$ cat src/rtl/uart_cmd_ctrl_if.sv
// Handshake bundle between uart_cmd_ctrl and its UART receiver, UART transmitter
// and arithmetic core. slave = the controller, master = the surrounding blocks.
interface uart_cmd_ctrl_if #(
  parameter int OP_BYTES  = 4,
  parameter int RES_BYTES = 8
);
  logic [7:0]             iRxByte;
  logic                   iRxDone;
  logic [7:0]             oOpcode;
  logic [OP_BYTES*8-1:0]  oOperandA;
  logic [OP_BYTES*8-1:0]  oOperandB;
  logic                   oStart;
  logic                   iDone;
  logic [RES_BYTES*8-1:0] iResult;
  logic [7:0]             oTxByte;
  logic                   oTxStart;
  logic                   iTxDone;
  logic                   oBusy;
  logic                   oErr;

  modport slave (
    input  iRxByte, iRxDone, iDone, iResult, iTxDone,
    output oOpcode, oOperandA, oOperandB, oStart, oTxByte, oTxStart, oBusy, oErr
  );

  modport master (
    output iRxByte, iRxDone, iDone, iResult, iTxDone,
    input  oOpcode, oOperandA, oOperandB, oStart, oTxByte, oTxStart, oBusy, oErr
  );
endinterface

$ cat src/rtl/uart_cmd_ctrl.sv
// UART command sequencer: collects opcode + two operands, launches the core, streams
// the result back byte-by-byte. Optional trailing XOR checksum byte: UART_CMD_CHECKSUM_EN.
module uart_cmd_ctrl #(
  parameter int OP_BYTES     = 4,
  parameter int RES_BYTES    = 8,
  parameter int TIMEOUT_CLKS = 1_250_000
) (
  input  logic           iClk,
  input  logic           iRstN,
  uart_cmd_ctrl_if.slave bus
);
  localparam int OPW  = OP_BYTES * 8;
  localparam int RESW = RES_BYTES * 8;
  localparam int MAXB = (OP_BYTES > RES_BYTES) ? OP_BYTES : RES_BYTES;
  localparam int CW   = $clog2(MAXB + 1);
  localparam int TW   = $clog2(TIMEOUT_CLKS + 1);
  localparam logic [CW-1:0] OP_LAST  = CW'(OP_BYTES - 1);
  localparam logic [CW-1:0] RES_LAST = CW'(RES_BYTES - 1);
  localparam logic [TW-1:0] TO_LAST  = TW'(TIMEOUT_CLKS - 1);

  typedef enum logic [2:0] {
    sIDLE, sRX_A, sRX_B,
`ifdef UART_CMD_CHECKSUM_EN
    sRX_CHK,
`endif
    sSTART, sWAIT, sTX_SEND, sTX_WAIT
  } state_t;

  state_t          r_state;
  logic [7:0]      r_opcode;
  logic [OPW-1:0]  r_opa;
  logic [OPW-1:0]  r_opb;
  logic            r_start;
  logic [7:0]      r_txbyte;
  logic            r_txstart;
  logic            r_err;
  logic [CW-1:0]   r_cnt;
  logic [TW-1:0]   r_to;
  logic [RESW-1:0] r_sh;
`ifdef UART_CMD_CHECKSUM_EN
  logic [7:0]      r_chk;
`endif

  logic            w_rx_state;
  logic            w_to_exp;
  logic [OPW-1:0]  w_opa_shift;
  logic [OPW-1:0]  w_opb_shift;
  logic [RESW-1:0] w_sh_next;

  assign w_rx_state = (r_state == sRX_A) || (r_state == sRX_B)
`ifdef UART_CMD_CHECKSUM_EN
                      || (r_state == sRX_CHK)
`endif
                      ;
  assign w_to_exp    = (r_to == TO_LAST);
  assign w_opa_shift = OPW'({r_opa, bus.iRxByte});
  assign w_opb_shift = OPW'({r_opb, bus.iRxByte});
  assign w_sh_next   = r_sh << 8;

  always_ff @(posedge iClk or negedge iRstN) begin
    if (!iRstN) begin
      r_state   <= sIDLE;
      r_opcode  <= '0;
      r_opa     <= '0;
      r_opb     <= '0;
      r_start   <= 1'b0;
      r_txbyte  <= '0;
      r_txstart <= 1'b0;
      r_err     <= 1'b0;
      r_cnt     <= '0;
      r_to      <= '0;
      r_sh      <= '0;
`ifdef UART_CMD_CHECKSUM_EN
      r_chk     <= '0;
`endif
    end else begin
      r_start   <= 1'b0;
      r_txstart <= 1'b0;
      r_err     <= 1'b0;
      // Inter-byte timer only ticks while a frame is being received
      if (w_rx_state) r_to <= bus.iRxDone ? '0 : r_to + TW'(1);
      else            r_to <= '0;

      case (r_state)
        sIDLE: if (bus.iRxDone) begin
          r_opcode <= bus.iRxByte;
          r_cnt    <= '0;
          r_state  <= sRX_A;
`ifdef UART_CMD_CHECKSUM_EN
          r_chk    <= bus.iRxByte;
`endif
        end
        sRX_A: if (bus.iRxDone) begin
          r_opa <= w_opa_shift;
`ifdef UART_CMD_CHECKSUM_EN
          r_chk <= r_chk ^ bus.iRxByte;
`endif
          if (r_cnt == OP_LAST) begin
            r_cnt   <= '0;
            r_state <= sRX_B;
          end else r_cnt <= r_cnt + CW'(1);
        end
        sRX_B: if (bus.iRxDone) begin
          r_opb <= w_opb_shift;
`ifdef UART_CMD_CHECKSUM_EN
          r_chk <= r_chk ^ bus.iRxByte;
`endif
          if (r_cnt == OP_LAST) begin
            r_cnt   <= '0;
`ifdef UART_CMD_CHECKSUM_EN
            r_state <= sRX_CHK;
`else
            r_state <= sSTART;
            r_start <= 1'b1;
`endif
          end else r_cnt <= r_cnt + CW'(1);
        end
`ifdef UART_CMD_CHECKSUM_EN
        sRX_CHK: if (bus.iRxDone) begin
          if (bus.iRxByte == r_chk) begin
            r_state <= sSTART;
            r_start <= 1'b1;
          end else begin
            // Bad frame: skip the core and answer with a single 0xEE byte
            r_err     <= 1'b1;
            r_txbyte  <= 8'hEE;
            r_txstart <= 1'b1;
            r_cnt     <= RES_LAST;
            r_state   <= sTX_SEND;
          end
        end
`endif
        sSTART: r_state <= sWAIT;
        sWAIT: if (bus.iDone) begin
          r_sh      <= bus.iResult;
          r_txbyte  <= bus.iResult[RESW-1 -: 8];
          r_txstart <= 1'b1;
          r_cnt     <= '0;
          r_state   <= sTX_SEND;
        end
        sTX_SEND: r_state <= sTX_WAIT;
        sTX_WAIT: if (bus.iTxDone) begin
          if (r_cnt == RES_LAST) begin
            r_cnt   <= '0;
            r_state <= sIDLE;
          end else begin
            r_cnt     <= r_cnt + CW'(1);
            r_sh      <= w_sh_next;
            r_txbyte  <= w_sh_next[RESW-1 -: 8];
            r_txstart <= 1'b1;
            r_state   <= sTX_SEND;
          end
        end
        default: r_state <= sIDLE;
      endcase

      // Expiry loses to a coincident byte; otherwise abandon the frame
      if (w_rx_state && !bus.iRxDone && w_to_exp) begin
        r_state <= sIDLE;
        r_err   <= 1'b1;
        r_opa   <= '0;
        r_opb   <= '0;
        r_cnt   <= '0;
        r_to    <= '0;
      end
    end
  end

  assign bus.oOpcode   = r_opcode;
  assign bus.oOperandA = r_opa;
  assign bus.oOperandB = r_opb;
  assign bus.oStart    = r_start;
  assign bus.oTxByte   = r_txbyte;
  assign bus.oTxStart  = r_txstart;
  assign bus.oBusy     = (r_state != sIDLE);
  assign bus.oErr      = r_err;
endmodule

$ cat src/flat_wrapper.sv
// flat-port wrapper written by rule: the top's interface ports become plain ports
module uart_cmd_ctrl_flat 
#(
  parameter int OP_BYTES     = 4,
  parameter int RES_BYTES    = 8,
  parameter int TIMEOUT_CLKS = 1_250_000
)
  (iClk, iRstN, bus_iRxByte, bus_iRxDone, bus_iDone, bus_iResult, bus_iTxDone, bus_oOpcode, bus_oOperandA, bus_oOperandB, bus_oStart, bus_oTxByte, bus_oTxStart, bus_oBusy, bus_oErr);
  uart_cmd_ctrl_if #(.OP_BYTES(OP_BYTES), .RES_BYTES(RES_BYTES)) bus_i ();
  input  logic iClk;
  input  logic iRstN;
  input wire logic [$bits(bus_i.iRxByte)-1:0] bus_iRxByte;
  input wire logic [$bits(bus_i.iRxDone)-1:0] bus_iRxDone;
  input wire logic [$bits(bus_i.iDone)-1:0] bus_iDone;
  input wire logic [$bits(bus_i.iResult)-1:0] bus_iResult;
  input wire logic [$bits(bus_i.iTxDone)-1:0] bus_iTxDone;
  output wire logic [$bits(bus_i.oOpcode)-1:0] bus_oOpcode;
  output wire logic [$bits(bus_i.oOperandA)-1:0] bus_oOperandA;
  output wire logic [$bits(bus_i.oOperandB)-1:0] bus_oOperandB;
  output wire logic [$bits(bus_i.oStart)-1:0] bus_oStart;
  output wire logic [$bits(bus_i.oTxByte)-1:0] bus_oTxByte;
  output wire logic [$bits(bus_i.oTxStart)-1:0] bus_oTxStart;
  output wire logic [$bits(bus_i.oBusy)-1:0] bus_oBusy;
  output wire logic [$bits(bus_i.oErr)-1:0] bus_oErr;
  assign bus_i.iRxByte = bus_iRxByte;
  assign bus_i.iRxDone = bus_iRxDone;
  assign bus_i.iDone = bus_iDone;
  assign bus_i.iResult = bus_iResult;
  assign bus_i.iTxDone = bus_iTxDone;
  assign bus_oOpcode = bus_i.oOpcode;
  assign bus_oOperandA = bus_i.oOperandA;
  assign bus_oOperandB = bus_i.oOperandB;
  assign bus_oStart = bus_i.oStart;
  assign bus_oTxByte = bus_i.oTxByte;
  assign bus_oTxStart = bus_i.oTxStart;
  assign bus_oBusy = bus_i.oBusy;
  assign bus_oErr = bus_i.oErr;
  uart_cmd_ctrl #(.OP_BYTES(OP_BYTES), .RES_BYTES(RES_BYTES), .TIMEOUT_CLKS(TIMEOUT_CLKS)) u_core (.iClk(iClk), .iRstN(iRstN), .bus(bus_i));
endmodule
$ cat config.mk
export PLATFORM = asap7
export DESIGN_NAME = uart_cmd_ctrl_flat
export DESIGN_NICKNAME = d
export VERILOG_FILES = /design/src/rtl/uart_cmd_ctrl_if.sv /design/src/rtl/uart_cmd_ctrl.sv /design/src/flat_wrapper.sv
export SDC_FILE = /design/constraint.sdc
export NUM_CORES = 1
export LEC_CHECK = 0
export ABC_AREA = 1
export ABC_CLOCK_PERIOD_IN_PS = 836
export BUFFER_PORTS_ARGS = -buffer_cell BUFx2_ASAP7_75t_R
export CAP_MARGIN = 20
export CELL_PAD_IN_SITES_DETAIL_PLACEMENT = 0
export CELL_PAD_IN_SITES_GLOBAL_PLACEMENT = 2
export CORE_MARGIN = 0.75
export CORE_UTILIZATION = 41
export CORNER = TC
export CTS_CLUSTER_SIZE = 12
export DETAILED_ROUTE_END_ITERATION = 8
export GPL_ROUTABILITY_DRIVEN = 0
export PLACE_DENSITY_LB_ADDON = 0.1
export SLEW_MARGIN = 15
export SYNTH_ARGS = -nofsm -noshare
export SYNTH_HDL_FRONTEND = slang
export SYNTH_SLANG_ARGS = --single-unit
$ cat constraint.sdc
# times in ps, capacitances in fF
create_clock -name iClk -period 836 [get_ports iClk]
set_input_delay 83.6 -clock iClk [delete_from_list [all_inputs] [get_ports iClk]]
set_output_delay 83.6 -clock iClk [all_outputs]
set_load 3 [all_outputs]
==> summary.txt, run 1 <==
Outcome
  – Status: completed

STA
  – Final Max Slew Viols: 0
  – Fin crit share: 0.597
  – Hold Vio Cnt, Final: 0
  – Setup TNS: 0 ps
  – FMAX: between 2000 and 2500 MHz
  – Slew margin rel.: 0.227
  – Setup violations, final: 0
  – RSZ-0062 raised after global routing: no
  – Slew @ Worst Pin: 248 ps
  – Final Skew: 5.71 ps
  – Tmin final: about 500 ps

Place
  – Hpwl dp: 1740 um
  – IO buf count: 160

Worst setup path
  – Worst setup SP type: flop
  – CP max FO: 57
  – Req. time, crit path: just over 900 ps
  – WP data arrival: 575 ps
  – Worst Setup End Kind: flop
  – Worst setup path class: flop to flop

Logic synthesis
  – Area share of the largest cell type after synthesis: 0.504
  – Yosys warns: 1
  – Async set or reset register ratio after synthesis: 1.00
  – Cells after Synth: 873
  – Synth top area cells: DFFASRHQNx1, NAND2x1, NOR2x1
  – Cell area after synthesis: between 100 and 150 um^2
  – Count leader, synth: DFFASRHQNx1
  – Sequential fraction of the synthesis area: 0.504
  – Yosys reg bits: between 150 and 200
  – Yosys cell types: 31
  – Area leader, netlist: DFFASRHQNx1
  – Synth Area per Inst: 0.144 um^2
  – Post-synth top cells: DFFASRHQNx1, INVx1, NAND2x1
  – Primary FF master, synth: DFFASRHQNx1

Routing
  – ANT nets after route: 0
  – Final wirelength: 2460 um
  – Detailed-route DRC error count: 0
  – DR iter-0 viols: 230
  – First-pass detailed-route iteration total: 3
  – Vias: 8285
  – Routed len/inst: 1.87 um
  – Vias/cell: 6.30

Floorplan
  – FP Rows: 64
  – Core area: 302 um^2
  – Die area: 361 um^2
  – # IOs: 161
  – Die Wd: about 19 um
  – Die height: 19.0 um
  – Initial cell density of the core: 0.416

Final layout
  – FF/Latch Area: about 63 um^2
  – Final nets: 1253
  – Share of layout cells above drive strength 1: 0.246
  – Area of the multi-input gates: 51.3 um^2
  – Fillers: 1729
  – ANT cells: 0
  – Area added between synthesis and finish: 19.0%
  – Final Core Density: 0.495

Global routing
  – First-pass GRT wire length: between 3000 and 4000 um
  – Number of global-route vias before repair: 7728
  – Pin count of the biggest net entering global routing: 130
  – GRT Util Overall: 0.0851
  – Grt ovf: 0

Min path
  – Hold crit path type: input pin to async pin

Power and ir drop
  – Leakage: 98.3 nW
  – PwrDens: about 7400 mW/mm^2
  – Peak VDD IR: 1.71 mV

CTS
  – Worst-path clk slew: between 15 and 20 ps
  – Post-CTS Resized: 0
  – Number of buffers created by CTS: 17
  – Root buffer cell: BUFx4
  – Deepest clock path buffer count: 2
  – CTS tree: built
  – H-tree depth: 4
  – Setup Fix Bufs, Post-CTS: 0
  – Post-cts hold buffer count: 0
  – CTS sink count: 167
  – Worst-Skew Late Latency: 86 ps

Job
  – Max Cap Violations: 0
## cell type report
class	count	area share
clock inverters	9	0.00702
inverters	137	0.0413
repair buffers	166	0.0848
clock buffers	22	0.0270
flip-flops and latches	167	0.423
tie cells	167	0.0488
multi-input cells	520	0.343
well taps	128	0.0250
## state kept, by name, indices dropped and copies added, names as in the netlist, 3 cells and up
register / cells
u_core.r_to: 21
u_core.bus.oOperandA: 32
u_core.bus.oTxByte: 8
u_core.r_cnt: 4
u_core.bus.oOperandB: 32
u_core.r_state: 3
u_core.bus.oOpcode: 8
u_core.r_sh: 56
## cell families (layout without fill, tap and decap cells)
family,count (synthesis),after routing,synth area share
XOR/XNOR,4,4,0.00511
AND/OR/NAND/NOR,288,288,0.209
flip-flops,167,167,0.504
AO/OA/AOI/OAI,228,228,0.194
buffers and inverters,185,334,0.0877
other,1,167,0.000348
## power by group
part           switching (mW)  leakage (nW)  internal [mW]  total (mW)
Sequential             0.0899          28.4          0.356       0.446
Clock                  0.0929          6.88          0.103       0.196
Combinational           0.263          63.0          0.203       0.466
## cells in the final DEF, fill, tap and decap left out, types with 4 or more instances in the layout
master,instances
DFFASRHQNx1,167
TIEHIx1,167
BUFx2,161
INVx1,130
NAND2x1,103
NOR2x1,96
AO21x1,93
OA21x2,60
OAI22x1,44
AND3x1,39
OAI21x1,26
AND2x2,16
BUFx10,16
OR3x1,12
NOR3x1,6
INVx3,5
INVx2,4
NAND2x2,4
AOI21x1,4
## worst max-delay path, cell delays in order (launching register included)
cell         delay [ps]
DFFASRHQNx1         120
NAND2x2              40
NOR2x1               28
INVx3                77
BUFx3               101
NOR2x1               29
AO21x1               27
OA21x2               24
## per-stage QoR
step | cells | hold slack [ps] | worst slack [ps] | total power [mW] | instance area, um^2
finish | 1316 | 26.4 | 337 | 1.11 | 150
global placement | 1284 | 56.0 | 360 | 0.917 | 144
CTS | 1315 | 28.1 | 354 | 1.11 | 149
detailed placement | 1284 | 56.6 | 359 | 0.918 | 144
global route | 1316 | 23.1 | 314 | 1.15 | 150
floorplan | 1039 | 54.0 | 546 | 0.833 | 133
## final timing paths
check | start | to | slack, ps | cells after the start
setup / recovery | u_core.r_state[0] | u_core.r_sh[46] | 337 | 7
hold / removal | iRstN | u_core.r_to[2] | 26 | 1
setup reg to reg | u_core.r_state[0] | u_core.r_sh[46] | 337 | 7
hold reg to reg | u_core.bus.oOperandB[14] | u_core.bus.oOperandB[22] | 53 | 1
max in group asynchronous | iRstN | u_core.bus.oOperandA[12] | 642 | 2
min in group iClk | bus_iRxByte[6] | u_core.bus.oOperandB[6] | 31 | 3
## routing by layer
metal	global-route usage	vias to the layer above	routed length [um]
M1	-	3225	-
M2	0.212	4627	1080
M3	0.155	332	1110
M4	0.0236	99	163
M5	0.0308	2	102
M6	0	0	0
M7	0	-	0
No activity file was read; power rests on OpenSTA's default activity.
==> run 2: changes to the inputs <==
--- a/config.mk
+++ b/config.mk
@@ -6,13 +6,13 @@
 export NUM_CORES = 1
 export LEC_CHECK = 0
 export ABC_AREA = 1
-export ABC_CLOCK_PERIOD_IN_PS = 836
+export ABC_CLOCK_PERIOD_IN_PS = 440
 export BUFFER_PORTS_ARGS = -buffer_cell BUFx2_ASAP7_75t_R
 export CAP_MARGIN = 20
 export CELL_PAD_IN_SITES_DETAIL_PLACEMENT = 0
 export CELL_PAD_IN_SITES_GLOBAL_PLACEMENT = 2
 export CORE_MARGIN = 0.75
-export CORE_UTILIZATION = 41
+export CORE_UTILIZATION = 35
 export CORNER = TC
 export CTS_CLUSTER_SIZE = 12
 export DETAILED_ROUTE_END_ITERATION = 8
==> constraint.sdc (replaced) <==
# times in ps, capacitances in fF
create_clock -name iClk -period 440 [get_ports iClk]
set_input_delay 44 -clock iClk [delete_from_list [all_inputs] [get_ports iClk]]
set_output_delay 44 -clock iClk [all_outputs]
set_load 3 [all_outputs]
==> run 2 against run 1 <==
  * Worst setup slack worse by 270 ps
  * Sequential share of layout area decreased by 1.8 points
  * Sequential cell count unchanged
  * Total power increased by 92%
  * Largest power group unchanged
  * First-iteration DRC count is 47% lower
  * Design area rose by 4.4%
  * Sequential power is 88% higher
  * Final cell count is 7.0% higher
  * Via count grew 3.7%
==> summary.txt, run 2 (synthesis results as in run 1) <==
Outcome
  – Status: completed (unchanged)

Worst setup path
  – CP max-delay cell: DFFASRHQNx1 (unchanged)
  – Worst setup path class: flop to flop (unchanged)
  – CP max FO: 78 (was 57)
  – Worst Setup SP: u_core.r_state[1] (was u_core.r_state[0])
  – WP data arrival: 441 ps (was 575 ps)
  – Worst Setup End Kind: flop (unchanged)
  – Worst setup SP type: flop (unchanged)
  – Req. time, crit path: 506 ps (was 912 ps)
  – Largest stage delay on the critical path: 97 ps (was 120 ps)
  – Most used cell, CP: NAND2x1 (was NOR2x1)
  – Buf+Inv Stages, Crit Path: 2 (unchanged)
  – RR Startpoint: u_core.r_state[1] (was u_core.r_state[0])
  – Cell breakdown of the critical path: INVx3 -> NAND2x2 -> NOR2x1 -> NAND2x1 -> AND2x2 -> NAND2x1 -> BUFx6f -> NAND2x1 -> OA21x2 (was NAND2x2 -> NOR2x1 -> INVx3 -> BUFx3 -> NOR2x1 -> AO21x1 -> OA21x2)
  – CP top delay family: simple AND/OR/NAND/NOR gates (was buffers and inverters)

Final layout
  – Final nets: 1334 (was 1253)
  – Share of layout cells above drive strength 1: 0.295 (was 0.246)
  – Most flop-heavy register: u_core.r_sh (unchanged)
  – Final non-filler cell total: 1408 (was 1316)
  – Max reg flops: 56 (unchanged)
  – Area added between synthesis and finish: 24.2% (was 19.0%)
  – Most frequent cells in the layout: BUFx2, DFFASRHQNx1, TIEHIx1 (was DFFASRHQNx1, TIEHIx1, BUFx2)
  – ANT cells: 0 (unchanged)
  – Commonest non-fill, non-tap cell in the layout: BUFx2

CTS
  – CTS sink count: 167 (unchanged)
  – Number of buffers created by CTS: 17 (unchanged)
  – Post-CTS Resized: 0 (unchanged)
  – Root buffer cell: BUFx4 (unchanged)
  – Setup Fix Bufs, Post-CTS: 0 (unchanged)
  – H-tree depth: 4 (unchanged)
  – Deepest clock path buffer count: 2 (unchanged)
  – Post-cts hold buffer count: 73 (was 0)
  – Worst-Skew Late Latency: 87 ps (was 86 ps)
  – Worst-path clk slew: 16 ps (about the same)
  – CTS tree: built (unchanged)

Min path
  – Hold crit path type: input pin to flop (was input pin to async pin)
  – Worst Hold Launch: bus_iRxByte[7]

Global routing
  – M3 Usage GRT: 0.150 (was 0.155)
  – GRT Util Overall: 0.0765 (was 0.0851)
  – First-pass GRT wire length: 4060 um (was 3970 um)
  – Grt ovf: 0 (unchanged)
  – Pin count of the biggest net entering global routing: 79 (was 130)
  – Grt peak-use layer: M2 (unchanged)
  – Routing usage on M4: 0.0201 (was 0.0236)
  – Number of global-route vias before repair: 8148 (was 7728)
  – M2 Track Usage GR: 0.183 (was 0.212)

Place
  – Hpwl dp: 1810 um (was 1740 um)
  – IO buf count: 160 (unchanged)
  – Placed Cells: 1302 (was 1284)
  – Pre-CTS WS: 74.9 ps (was 359 ps)

STA
  – FMAX: 2660 MHz (was 2000 MHz)
  – Tmin final: 375 ps (was 499 ps)
  – Final worst slack: 64.6 ps (was 337 ps)
  – Hold Vio Cnt, Final: 0 (unchanged)
  – Fin crit share: 0.853 (was 0.597)
  – RSZ-0062 raised after global routing: no (unchanged)
  – Setup TNS: 0 ps (unchanged)
  – Setup violations, final: 0 (unchanged)
  – Slew @ Worst Pin: 161 ps (was 248 ps)
  – Final Skew: 7.46 ps (was 5.71 ps)
  – Slew margin rel.: 0.497 (was 0.227)
  – Final Max Slew Viols: 0 (unchanged)

Routing
  – Routed len/inst: 1.81 um (was 1.87 um)
  – Detailed-route DRC error count: 0 (unchanged)
  – ANT nets after route: 0 (unchanged)
  – Vias/cell: 6.10 (was 6.30)
  – Vias: 8594 (was 8285)
  – First-pass detailed-route iteration total: 4 (was 3)
  – Final wirelength: 2550 um (was 2460 um)
  – DR iter-0 viols: 123 (was 230)

Floorplan
  – # IOs: 161 (unchanged)
  – Die height: 20.4 um (was 19.0 um)
  – Die area: 418 um^2 (was 361 um^2)
  – FP Rows: 69 (was 64)
  – Initial cell density of the core: 0.357 (was 0.416)
  – Die Wd: 20.4 um (was 19.0 um)
  – Core area: 352 um^2 (was 302 um^2)

Power and ir drop
  – Leakage: 105 nW (was 98.3 nW)
  – PwrDens: 13600 mW/mm^2 (was 7410 mW/mm^2)
  – Peak VDD IR: 3.88 mV (was 1.71 mV)

Job
  – Max Cap Violations: 0 (unchanged)
==> run 2: cell types whose count changed in the layout (fill, tap and decap cells not counted), moves of 2 or more <==
cell	previous run	this run
BUFx6f	2	6
BUFx3	3	6
BUFx2	161	236
BUFx10	16	19
INVx5	1	3
==> run 2: per-stage QoR <==
stage	hold WS, ps	instance area [um^2]	util	power [mW]
detailed placement	55.9	145	0.413	1.76
floorplan	22.8	133	-	1.58
global placement	56.0	145	0.413	1.75
CTS	1.08	156	0.443	2.15
finish	9.18	156	0.443	2.13
global route	2.82	156	0.443	2.22
==> run 2: cell type report <==
type,instances,area (um^2)
fill,1967,196
tie,167,7.30
inverter,137,6.18
tap,138,4.02
clock buffer,24,4.34
sequential,167,63.3
clock inverter,8,0.948
multi-input combinational,520,51.3
timing repair buffer,247,18.7
==> run 2: worst paths after layout <==
check | cells after the start | to | slack [ps]
setup / recovery | 9 | u_core.r_sh[51] | 65
hold / removal | 4 | u_core.bus.oOperandB[7] | 9
setup reg to reg | 9 | u_core.r_sh[51] | 65
hold reg to reg | 1 | u_core.bus.oOperandB[22] | 54
max in group asynchronous | 4 | u_core.bus.oOperandB[0] | 296
min in group asynchronous | 3 | u_core.r_sh[12] | 15
==> run 2: worst min-delay path: cells and delay by family <==
| kind | cells | cell delay (ps) |
|---|---|---|
| AOI/OAI and AO/OA | 1 | 17 |
| buffers and inverters | 2 | 33 |
| and+or+nand+nor | 1 | 15 |
==> run 2: layer usage <==
metal	share of wire	wire [um]
M7	0	0
M2	0.43	1090
M6	0	0
M3	0.48	1230
M4	0.058	148
M5	0.033	84
==> run 2: power breakdown <==
part	total (mW)	switching [mW]	leakage, nW	internal [mW]
registers	0.839	0.164	28.4	0.676
clock network	0.383	0.174	7.21	0.209
logic	0.905	0.510	68.9	0.394
